$ cat config.mk
export PLATFORM = ihp-sg13g2
export DESIGN_NAME = p_to_s
export DESIGN_NICKNAME = d
export VERILOG_FILES = /design/src/rtl/p2s_pkg.sv /design/src/rtl/p2s_index_gen.sv /design/src/rtl/p_to_s.sv
export SDC_FILE = /design/constraint.sdc
export NUM_CORES = 1
export LEC_CHECK = 0
export BUFFER_PORTS_ARGS = -buffer_cell sg13g2_buf_2
export CAP_MARGIN = 20
export CORE_UTILIZATION = 23
export CTS_CLUSTER_SIZE = 7
export DETAILED_ROUTE_END_ITERATION = 7
export SLEW_MARGIN = 20
export SYNTH_ARGS = -nofsm -noshare
export SYNTH_HDL_FRONTEND = slang
export SYNTH_SLANG_ARGS = --single-unit
$ cat constraint.sdc
create_clock -name clk -period 3.34 [get_ports clk]
set_clock_uncertainty 0.1 [all_clocks]
set_input_delay 0.334 -clock clk [delete_from_list [all_inputs] [get_ports clk]]
set_output_delay 0.334 -clock clk [all_outputs]
set_load 0.01 [all_outputs]
$ cat src/rtl/p2s_pkg.sv
// p2s_pkg: shared constants, FSM states and bit-reversal helper for p_to_s.
package p2s_pkg;
  localparam int WIDTH_DEF = 10;
  localparam int N_DEF = 64;
  typedef enum logic {IDLE, SHIFT} state_t;
  function automatic logic [31:0] bit_reverse(input logic [31:0] v, input int w);
    logic [31:0] r;
    r = '0;
    for (int i = 0; i < w; i++) r[i] = v[w-1-i];
    return r;
  endfunction
endpackage

$ cat src/rtl/p2s_index_gen.sv
// p2s_index_gen: frame word counter with wrap flag; bit-reversed index when P2S_BIT_REVERSE_EN.
module p2s_index_gen
  import p2s_pkg::*;
#(
  parameter int N = N_DEF
) (
  input  logic                 clk,
  input  logic                 clr,
  input  logic                 en,
  output logic [$clog2(N)-1:0] cnt,
  output logic [$clog2(N)-1:0] idx,
  output logic                 wrap
);
  localparam int CNT_W = $clog2(N);
  always_ff @(posedge clk) cnt <= clr ? '0 : en ? cnt + CNT_W'(1) : cnt;
`ifdef P2S_BIT_REVERSE_EN
  assign idx = CNT_W'(bit_reverse(32'(cnt), CNT_W));
`else
  assign idx = cnt;
`endif
  assign wrap = cnt == CNT_W'(N - 1);
endmodule

$ cat src/rtl/p_to_s.sv
// p_to_s: double-buffered parallel-to-serial frame converter with sof/eof framing.
// P2S_BIT_REVERSE_EN selects bit-reversed word order within each frame.
module p_to_s
  import p2s_pkg::*;
#(
  parameter int WIDTH = WIDTH_DEF,
  parameter int N = N_DEF
) (
  input  logic               clk,
  input  logic               reset,
  input  logic [N*WIDTH-1:0] i_data,
  input  logic               i_load,
  output logic               o_ready,
  output logic [WIDTH-1:0]   Y,
  output logic               o_valid,
  output logic               o_sof,
  output logic               o_eof,
  output logic               o_overflow
);
  localparam int CNT_W = $clog2(N);
  state_t state, state_nxt;
  logic [N*WIDTH-1:0] active, pending;
  logic pending_full, load_ok, shift, wrap, sof_nxt, eof_nxt;
  logic [CNT_W-1:0] cnt, idx;
  logic [WIDTH-1:0] y_nxt;
  assign o_ready = !pending_full;
  assign load_ok = i_load && o_ready;
  assign shift = state == SHIFT;
  p2s_index_gen #(.N(N)) u_idx (
    .clk (clk),
    .clr (!reset || !shift),
    .en  (shift),
    .cnt (cnt),
    .idx (idx),
    .wrap(wrap)
  );
  always_ff @(posedge clk) state <= !reset ? IDLE : state_nxt;
  always_comb state_nxt = shift ? ((wrap && !pending_full && !load_ok) ? IDLE : SHIFT)
                                : (load_ok ? SHIFT : IDLE);
  always_comb begin
    y_nxt = shift ? active[idx*WIDTH +: WIDTH] : '0;
    sof_nxt = shift && cnt == '0;
    eof_nxt = shift && wrap;
  end
  // A load landing on the last word (or in IDLE) bypasses pending straight into active.
  always_ff @(posedge clk) begin
    if (!reset) begin
      pending_full <= 1'b0;
      o_overflow <= 1'b0;
      Y <= '0;
      o_valid <= 1'b0;
      o_sof <= 1'b0;
      o_eof <= 1'b0;
    end else begin
      Y <= y_nxt;
      o_valid <= shift;
      o_sof <= sof_nxt;
      o_eof <= eof_nxt;
      if (i_load && pending_full) o_overflow <= 1'b1;
      if (load_ok && (!shift || wrap)) active <= i_data;
      else if (shift && wrap && pending_full) begin
        active <= pending;
        pending_full <= 1'b0;
      end
      if (load_ok && shift && !wrap) begin
        pending <= i_data;
        pending_full <= 1'b1;
      end
    end
  end
endmodule
==> results of run 1 <==
[timing repair]
item	4_1_cts	5_1_grt
hold buffers	642	0
resized for setup	0	1
setup endpoints to repair	0	89
endpoints found under the hold margin	1130	0
[synthesized netlist by cell type (all sizes together) (3+ instances only)]
library cell,instances
o21ai,1348
dfrbpq,1302
mux2,721
nand2,712
nand2b,702
buf,462
mux4,105
a21oi,61
nor2,40
nand3,30
a22oi,23
nor3,21
nor2b,15
a221oi,14
inv,11
nand4,8
and2,5
xnor2,4
a21o,3
nor4,3
or2,3
[metal layers]
layer / GRT usage [%] / part of all wire (%)
Metal3: 12.1 / 45
Metal4: 0.264 / 3.4
Metal5: 0.0883 / 0.66
Metal2: 17.1 / 51
[metrics by stage]
stage	instances	total power [W]	hold slack (ns)
global route	8679	0.0532	0.118
CTS	8666	0.0515	0.0894
global placement	7780	0.0349	0.171
finish	8691	0.0514	0.178
floorplan	6899	0.0327	0.160
detailed placement	7780	0.0351	0.176
[logic make-up after synthesis]
| kind of cell | synth area share, % |
|---|---|
| XOR/XNOR | 0.0632 |
| AO/OA/AOI/OAI | 11.6 |
| other | 0.00632 |
| multiplexers | 14.9 |
| flip-flops | 55.6 |
| AND/OR/NAND/NOR | 11.0 |
| buffers and inverters | 6.90 |
[state kept, by name, indices dropped and copies added, names as in the netlist, 6 cells and up]
signal and count:
Y 10, active 640, pending 640, u_idx.cnt 6
[report_power, final]
group	internal [W]	total [W]	switching, W
combinational	0.00370	0.00722	0.00352
clock	0.0105	0.0159	0.00532
sequential	0.0268	0.0283	0.00154
[worst max-delay path, stage by stage (launching register included)]
cell and delay (ns):
dfrbpq_1 0.35, buf_1 0.25, buf_1 0.26, buf_1 0.25
buf_1 0.19, buf_1 0.23, mux2_1 0.17, nor2_1 0.04
nor3_1 0.58, a22oi_1 0.21, and2_1 0.12, a21oi_1 0.07
[layout make-up]
type	count	area, sq um	area share [%]
sequential	1302	63800	42.8
antenna	25	136	0.0912
clock inverter	2	10.9	0.00730
multi-input combinational	3822	43100	28.9
timing repair buffer	1985	21600	14.5
inverter	11	65.3	0.0438
tie	1302	9450	6.33
clock buffer	242	11000	7.36
[worst paths after layout]
| kind | start | end | cells after the start |
|---|---|---|---|
| worst max-delay path | u_idx.cnt[1] | Y[2] | 11 |
| worst max register to register | u_idx.cnt[1] | Y[2] | 11 |
| worst min-delay path | active[500] | active[500] | 2 |
| worst min register to register | active[500] | active[500] | 2 |
==> results.ini, run 1 <==
[critical_path]
cp-end-kind = flop
rrSetupSlack_ns = 0.39
cp.arrival_ns = 3.17
path_max_fanout = 8
worstSetupPathType = reg -> reg
worst_setup_path_start_kind = flop
crit_required_ns = 3.56

[power_and_ir_drop]
total_leakage_power_nw = 22800
power.density_nw_per_um2 = 345
peakVddDrop_v = 0.0124

[sta]
drv_fanout = 1
setup_tns_ns = 0
max_clock_freq_mhz = 339
setup_slack_ns = 0.388
setup_viol = 0
finalMaxSlewViolations = 0
fin_crit_ns = 2.95
finalHoldViolations = 0
maxSlewHeadroom_pct = 70.8
rsz0062_at_grt = false
min_period_over_period_pct = 88.4
tightest_slew_ns = 0.731

[floorplanning]
fp.dieW_um = 742
start_util_pct = 23.1
taps = 0
die_h_um = 742
num_rows = 186
coreArea_sq_um = 496000
io_pins = 658
dieArea_sq_um = 550000

[clock_network]
postCtsSetupRepairBufs = 0
htree_levels = 5
cts_tree = built
clock_latency_ns = 0.46
cts_sinks = 1302
clkTransAtPathRegs_ns = 0.03
cts_made_buffers = 236
cts_root_buffer = buf_16
clk_path_buf_depth = 4

[synthesis]
avgSynthCellArea_sq_um = 20.5
ys_seq_area_share_pct = 55.6
netlist_instances = 5598
yosys-top-cells-area = dfrbpq_1 (56%), mux2_1 (11%), o21ai_1 (11%)
synth_top_area_share_pct = 55.6
ys_warn_count = 1
netlist_area_sq_um = 115000
dominantRegCellSynth = dfrbpq_1
synth.largest_area_cell = dfrbpq_1
ys_types = 33
ys_ff_latch = 1302

[drt]
vias = 50200
dr.pass1.iters = 5
wl_metal3_um = 147000
dr_wl_metal4_um = 11000
drt_iter0_markers = 3265
wirelength_um = 324000
wire_per_inst_um = 37.3
vias_per_cell = 5.77
drcViolationCount = 0
drtAntennaViolNets = 0
wl_metal2_um = 165000

[global_routing]
grtUsageTotal_pct = 7.30
grt_pass1_wl_um = 440000
grt_overflow = 0
antenna_found_initial = 123
grt_max_degree = 17
first_global_vias = 51100

[job]
cap_violations = 0

[finish]
mostFrequentLayoutCell = o21ai_1
area_delta_synth_final_pct = 29.9
drive_gt1_share_pct = 10.9
layout_common_cells = o21ai_1 (1348), dfrbpq_1 (1302), tiehi (1302), mux2_1 (721), nand2_1 (709)
design_area_sq_um = 149000
finalNetCount = 9303
fillers = 31900
postLayoutCoreUtil_pct = 30.0

[placement]
numPortBuffers = 657
dp_hpwl_um = 260000
gp_congestion = 0.527
preCtsSetupSlack_ns = -0.0122
post_dp_cell_area_sq_um = 128000

[status]
status = complete, but fails checks
failed_checks = max-fanout violations

[worst_hold_path]
hp-class = reg -> reg

Note: power is estimated with default switching activity, not from simulation.
==> run 2: changes to the inputs <==
==> constraint.sdc (replaced) <==
create_clock -name clk -period 2.6 [get_ports clk]
set_clock_uncertainty 0.1 [all_clocks]
set_input_delay 0.26 -clock clk [delete_from_list [all_inputs] [get_ports clk]]
set_output_delay 0.26 -clock clk [all_outputs]
set_load 0.01 [all_outputs]
==> results.ini, run 2 (synthesis results as in run 1) <==
[clock_network]
htree_levels = 5  ; unchanged
clkTransAtPathRegs_ns = 0.03  ; about the same
cts_root_buffer = buf_16
cts_made_buffers = 235  ; -0.42%
cts_sinks = 1302  ; unchanged
clock_latency_ns = 0.48  ; +0.02 ns
clk_path_buf_depth = 4  ; unchanged
cts_tree = built

[sta]
finalMaxSlewViolations = 0  ; unchanged
finalHoldViolations = 0  ; unchanged
rsz0062_at_grt = false
max_clock_freq_mhz = 434  ; +28%
maxSlewHeadroom_pct = 78.7  ; +7.9 points
fin_crit_ns = 2.31  ; -0.645 ns
min_period_over_period_pct = 88.7  ; +0.33 points
drv_fanout = 2  ; +1
setup_tns_ns = 0  ; unchanged
setup_viol = 0  ; unchanged
tightest_slew_ns = 0.535  ; -0.197 ns

[critical_path]
crit_required_ns = 2.84  ; -0.72 ns
crit_path_top_delay_cell = buf_1
cp-end-kind = flop
worstSetupPathType = reg -> reg
path_max_fanout = 8  ; unchanged
r2r_end = Y[9]
regToRegStartpoint = u_idx.cnt[0]
path_cells = buf_2 -> buf_1 -> buf_1 -> buf_1 -> mux4_1 -> mux2_1 -> a22oi_1 -> nor3_1 -> or3_1
rr_worst_depth = 9  ; -2
worst_setup_path_start_kind = flop
path_common_cell = buf_1
rrSetupSlack_ns = 0.29  ; -0.09 ns
cp.arrival_ns = 2.55  ; -0.62 ns
critPathMaxStageDelay_ns = 0.30  ; -0.28 ns
worstSetupEndpoint = Y[9]
crit_start = u_idx.cnt[0]

[global_routing]
first_global_vias = 51200  ; +0.28%
grt_max_degree = 17  ; unchanged
antenna_found_initial = 106  ; -14%
grtUsageTotal_pct = 7.27  ; -0.024 points
grt_pass1_wl_um = 439000  ; -0.34%
grt_overflow = 0  ; unchanged

[drt]
wirelength_um = 324000  ; about the same
drt_iter0_markers = 3387  ; +3.7%
wire_per_inst_um = 37.0  ; -0.86%
vias = 50300  ; +0.17%
dr.pass1.iters = 7  ; +2
vias_per_cell = 5.73  ; -0.70%
drtAntennaViolNets = 0  ; unchanged
drcViolationCount = 0  ; unchanged

[placement]
place_inst = 7829  ; +0.63%
dp_hpwl_um = 260000  ; +0.12%
post_dp_cell_area_sq_um = 128000  ; +0.66%
numPortBuffers = 657  ; unchanged
gp_congestion = 0.535  ; +1.6%

[finish]
postLayoutCoreUtil_pct = 30.3  ; +0.26 points
design_area_sq_um = 150000  ; +0.86%
layout_common_cells = o21ai_1 (1348), tiehi (1302), dfrbpq_1 (1300), buf_2 (722), mux2_1 (721)
fillers = 31900  ; -0.14%
mostFrequentLayoutCell = o21ai_1
stdcell_count = 8767  ; +0.87%
area_delta_synth_final_pct = 31.0
drive_gt1_share_pct = 11.7  ; +0.81 points
top_regs = active: 640 flops, pending: 640 flops, Y: 10 flops
finalNetCount = 9383  ; +0.86%

[power_and_ir_drop]
peakVddDrop_v = 0.0240  ; +94%
total_leakage_power_nw = 22800  ; -0.20%
power.density_nw_per_um2 = 439  ; +27%

[floorplanning]
num_rows = 186  ; unchanged
io_pins = 658  ; unchanged
start_util_pct = 23.1  ; unchanged
coreArea_sq_um = 496000  ; unchanged
dieArea_sq_um = 550000  ; unchanged
taps = 0  ; unchanged
fp.dieW_um = 742  ; unchanged
die_h_um = 742  ; unchanged

[status]
failed_checks = max-fanout violations
status = complete, but fails checks

[job]
cap_violations = 0  ; unchanged

[worst_hold_path]
hp-class = reg -> reg

-- run 2: what timing repair did --
| item | 4_1_cts | 5_1_grt |
|---|---|---|
| hold buffers | 642 | 30 |
| gates resized for setup | 0 | 4 |
| endpoints found under the setup margin | 0 | 131 |
| endpoints found under the hold margin | 1278 | 30 |
| setup buffers | 0 | 2 |
-- run 2: worst max-delay path: cells and delay by family, from the launching register on --
family / cells / cell delay, ns
muxes: 2 / 0.35
and+or+nand+nor: 2 / 0.27
DFF: 1 / 0.26
buffers and inverters: 4 / 0.90
AOI/OAI and AO/OA: 1 / 0.28
-- run 2: worst min path at each step --
stage | from | end | cells past startpoint
2_1_floorplan | active[118] | active[118] | 2
6_report | active[593] | active[593] | 2
3_5_place_dp | active[547] | active[547] | 2
3_3_place_gp | active[547] | active[547] | 2
4_1_cts | i_data[38] | pending[38] | 3
5_1_grt | i_data[10] | pending[10] | 3
-- run 2: final cells by class --
class,count,area [sq um],share of cell area [%]
tie,1302,9450,6.28
antenna,23,125,0.0832
sequential,1302,63800,42.4
timing repair buffer,2066,23000,15.3
multi-input combinational,3822,43100,28.6
inverter,11,65.3,0.0434
clock buffer,241,10900,7.27
-- run 2: metrics by stage --
step | power, W | hold slack, ns | setup WS [ns]
2_1_floorplan | 0.0420 | 0.160 | 1.13
5_1_grt | 0.0684 | -0.0140 | 0.0749
3_5_place_dp | 0.0452 | 0.174 | 0.140
6_report | 0.0661 | 0.180 | 0.294
4_1_cts | 0.0662 | 0.0888 | 0.0773
3_3_place_gp | 0.0450 | 0.170 | 0.135
-- run 2: report_power, final --
group,switching (W),internal [W]
logic,0.00463,0.00483
clock network,0.00677,0.0135
registers,0.00195,0.0344
-- run 2: metal layers --
metal   routed length (um)  vias to the layer above  global-route usage [%]
Metal3              146000                     1416                    12.2
Metal4               11400                      148                   0.302
Metal2              165000                    23100                    17.0
Metal5                1180                        -                       0
Metal1                   -                    25600                       -
==> run 3: changes to the inputs <==
--- a/config.mk
+++ b/config.mk
@@ -10,6 +10,7 @@
 export CORE_UTILIZATION = 23
 export CTS_CLUSTER_SIZE = 7
 export DETAILED_ROUTE_END_ITERATION = 7
+export SETUP_SLACK_MARGIN = 0.3
 export SLEW_MARGIN = 20
 export SYNTH_ARGS = -nofsm -noshare
 export SYNTH_HDL_FRONTEND = slang
==> results.ini, run 3 (synthesis results as in run 1) <==
[power_and_ir_drop]
power_frac_seq_pct = 55.0  ; about the same
pwr-share-comb_pct = 14.3  ; about the same
peakVddDrop_v = 0.0261  ; +8.9%
netSwitchingPower_w = 0.0134  ; +0.11%
swShare_pct = 20.2  ; about the same
p_int_w = 0.0527  ; about the same
p_clk_share_pct = 30.7  ; about the same
total_leakage_power_nw = 22800  ; about the same
power.density_nw_per_um2 = 439  ; about the same

[status]
failed_checks = max-fanout violations
status = complete, but fails checks

[sta]
fin_crit_ns = 2.14  ; -0.168 ns
maxSlewHeadroom_pct = 81.9  ; +3.2 points
drv_fanout = 2  ; unchanged
tightest_slew_ns = 0.455  ; -0.0796 ns
finalMaxSlewViolations = 0  ; unchanged
finalHoldViolations = 0  ; unchanged
setup_tns_ns = 0  ; unchanged
rsz0062_at_grt = true
max_clock_freq_mhz = 468  ; +7.9%
min_period_over_period_pct = 82.2  ; -6.5 points
setup_viol = 0  ; unchanged

[placement]
numPortBuffers = 657  ; unchanged
dp_hpwl_um = 260000  ; unchanged
gp_congestion = 0.535  ; unchanged
place_inst = 7829  ; unchanged

[floorplanning]
die_h_um = 742  ; unchanged
io_pins = 658  ; unchanged
start_util_pct = 23.1  ; unchanged
num_rows = 186  ; unchanged
taps = 0  ; unchanged
coreArea_sq_um = 496000  ; unchanged
dieArea_sq_um = 550000  ; unchanged
fp.dieW_um = 742  ; unchanged

[worst_hold_path]
hp-class = reg -> reg
min-delay-start = active[579]

[global_routing]
first_global_vias = 51200  ; -0.041%
grt_overflow = 0  ; unchanged
antenna_found_initial = 106  ; unchanged
grtUsageTotal_pct = 7.27  ; about the same
grt_pass1_wl_um = 439000  ; about the same
grt_max_degree = 17  ; unchanged

[finish]
layout_common_cells = o21ai_1 (1348), tiehi (1302), dfrbpq_1 (1300), buf_2 (752), mux2_1 (720)
fillers = 31900  ; -0.0063%
stdcell_count = 8770  ; +0.034%
finalNetCount = 9389  ; +0.064%
mostFrequentLayoutCell = o21ai_1
drive_gt1_share_pct = 12.2  ; +0.49 points
top_regs = active: 640 flops, pending: 640 flops, Y: 10 flops
area_delta_synth_final_pct = 31.2

[drt]
wl_metal2_um = 165000  ; -0.30%
dr.pass1.iters = 5  ; -2
drcViolationCount = 0  ; unchanged
vias = 50200  ; -0.084%
dr_wl_metal4_um = 11700  ; +2.3%
wirelength_um = 325000  ; about the same
drtAntennaViolNets = 0  ; unchanged
wire_per_inst_um = 37.0  ; about the same
vias_per_cell = 5.73  ; -0.12%
drt_iter0_markers = 3495  ; +3.2%
wl_metal3_um = 147000  ; +0.27%

[clock_network]
cts_tree = built
clkTransAtPathRegs_ns = 0.03  ; about the same
clk_path_buf_depth = 4  ; unchanged
clock_latency_ns = 0.48  ; about the same
cts_root_buffer = buf_16
cts_sinks = 1302  ; unchanged
cts_made_buffers = 235  ; unchanged
htree_levels = 5  ; unchanged

[critical_path]
crit_start = u_idx.cnt[0]
path_max_fanout = 8  ; unchanged
regToRegStartpoint = u_idx.cnt[0]
cp-end-kind = flop
cp.arrival_ns = 2.38  ; -0.17 ns
worst_setup_path_start_kind = flop
crit_required_ns = 2.84  ; about the same
rrSetupSlack_ns = 0.46  ; +0.17 ns
worstSetupPathType = reg -> reg

[job]
cap_violations = 0  ; unchanged

==> run 3: cell types whose count changed in the layout (fill, tap and decap cells not counted) <==
cell,change
nand2_1,-2
buf_16,+1
buf_1,-33
mux2_1,-1
buf_4,+8
nand2_2,+2
or2_2,+1
or2_1,-1
buf_2,+30
antennanp,-3
nor4_1,-1
nor4_2,+1
mux2_2,+1
==> run 3: timing repair <==
item | in CTS | in global routing
hold buffers | 642 | 30
hold endpoints to repair | 1278 | 30
setup endpoints to repair | 343 | 660
resized for setup | 4 | 48
setup buffers | 1 | 7
pin swaps | 4 | 11
==> run 3: worst paths after layout <==
| check | to | cells past startpoint |
|---|---|---|
| setup / recovery | Y[9] | 9 |
| hold / removal | active[579] | 2 |
| setup reg to reg | Y[9] | 9 |
| hold reg to reg | active[579] | 2 |
==> run 3: metal layers <==
metal | track usage (%) | part of all wire (%) | vias to the layer above
Metal1 | - | - | 25600
Metal2 | 17.0 | 51 | 23100
Metal5 | 0 | 0.33 | -
Metal4 | 0.302 | 3.6 | 148
Metal3 | 12.2 | 45 | 1351
==> run 3: cell type report <==
class	count	area, sq um	share of cell area [%]
Sequential cell	1302	63800	42.3
Multi-Input combinational cell	3822	43100	28.6
Timing Repair Buffer	2072	23200	15.4
Clock buffer	241	10900	7.26
Tie cell	1302	9450	6.27
Antenna cell	20	109	0.0723
Inverter	11	65.3	0.0434
==> run 3: power groups by stage <==
stage / combinational, W / clock (W) / sequential [W]
after floorplan: 0.00632 / 0 / 0.0357
after global placement: 0.00852 / 0 / 0.0365
after detailed placement: 0.00866 / 0 / 0.0365
after CTS: 0.00944 / 0.0204 / 0.0364
after global routing: 0.0105 / 0.0212 / 0.0368
final: 0.00948 / 0.0203 / 0.0364
==> run 3: metrics by stage <==
step           worst slack [ns]  power [W]  cell area, sq um  util [%]  hold slack [ns]
2_1_floorplan              1.13     0.0420            124000         -            0.160
3_3_place_gp              0.135     0.0450            128000      25.9            0.170
3_5_place_dp              0.140     0.0452            128000      25.9            0.174
4_1_cts                   0.235     0.0662            150000      30.2           0.0888
5_1_grt                   0.221     0.0684            151000      30.3          -0.0140
6_report                  0.462     0.0661            151000      30.3            0.180
==> run 3: worst max-delay path, stage by stage, from the launching register on <==
cell	delay, ns
dfrbpq_2	0.26
buf_2	0.17
buf_2	0.18
buf_2	0.20
buf_1	0.18
mux4_1	0.18
mux2_1	0.17
a22oi_1	0.27
nor3_1	0.15
or3_1	0.15
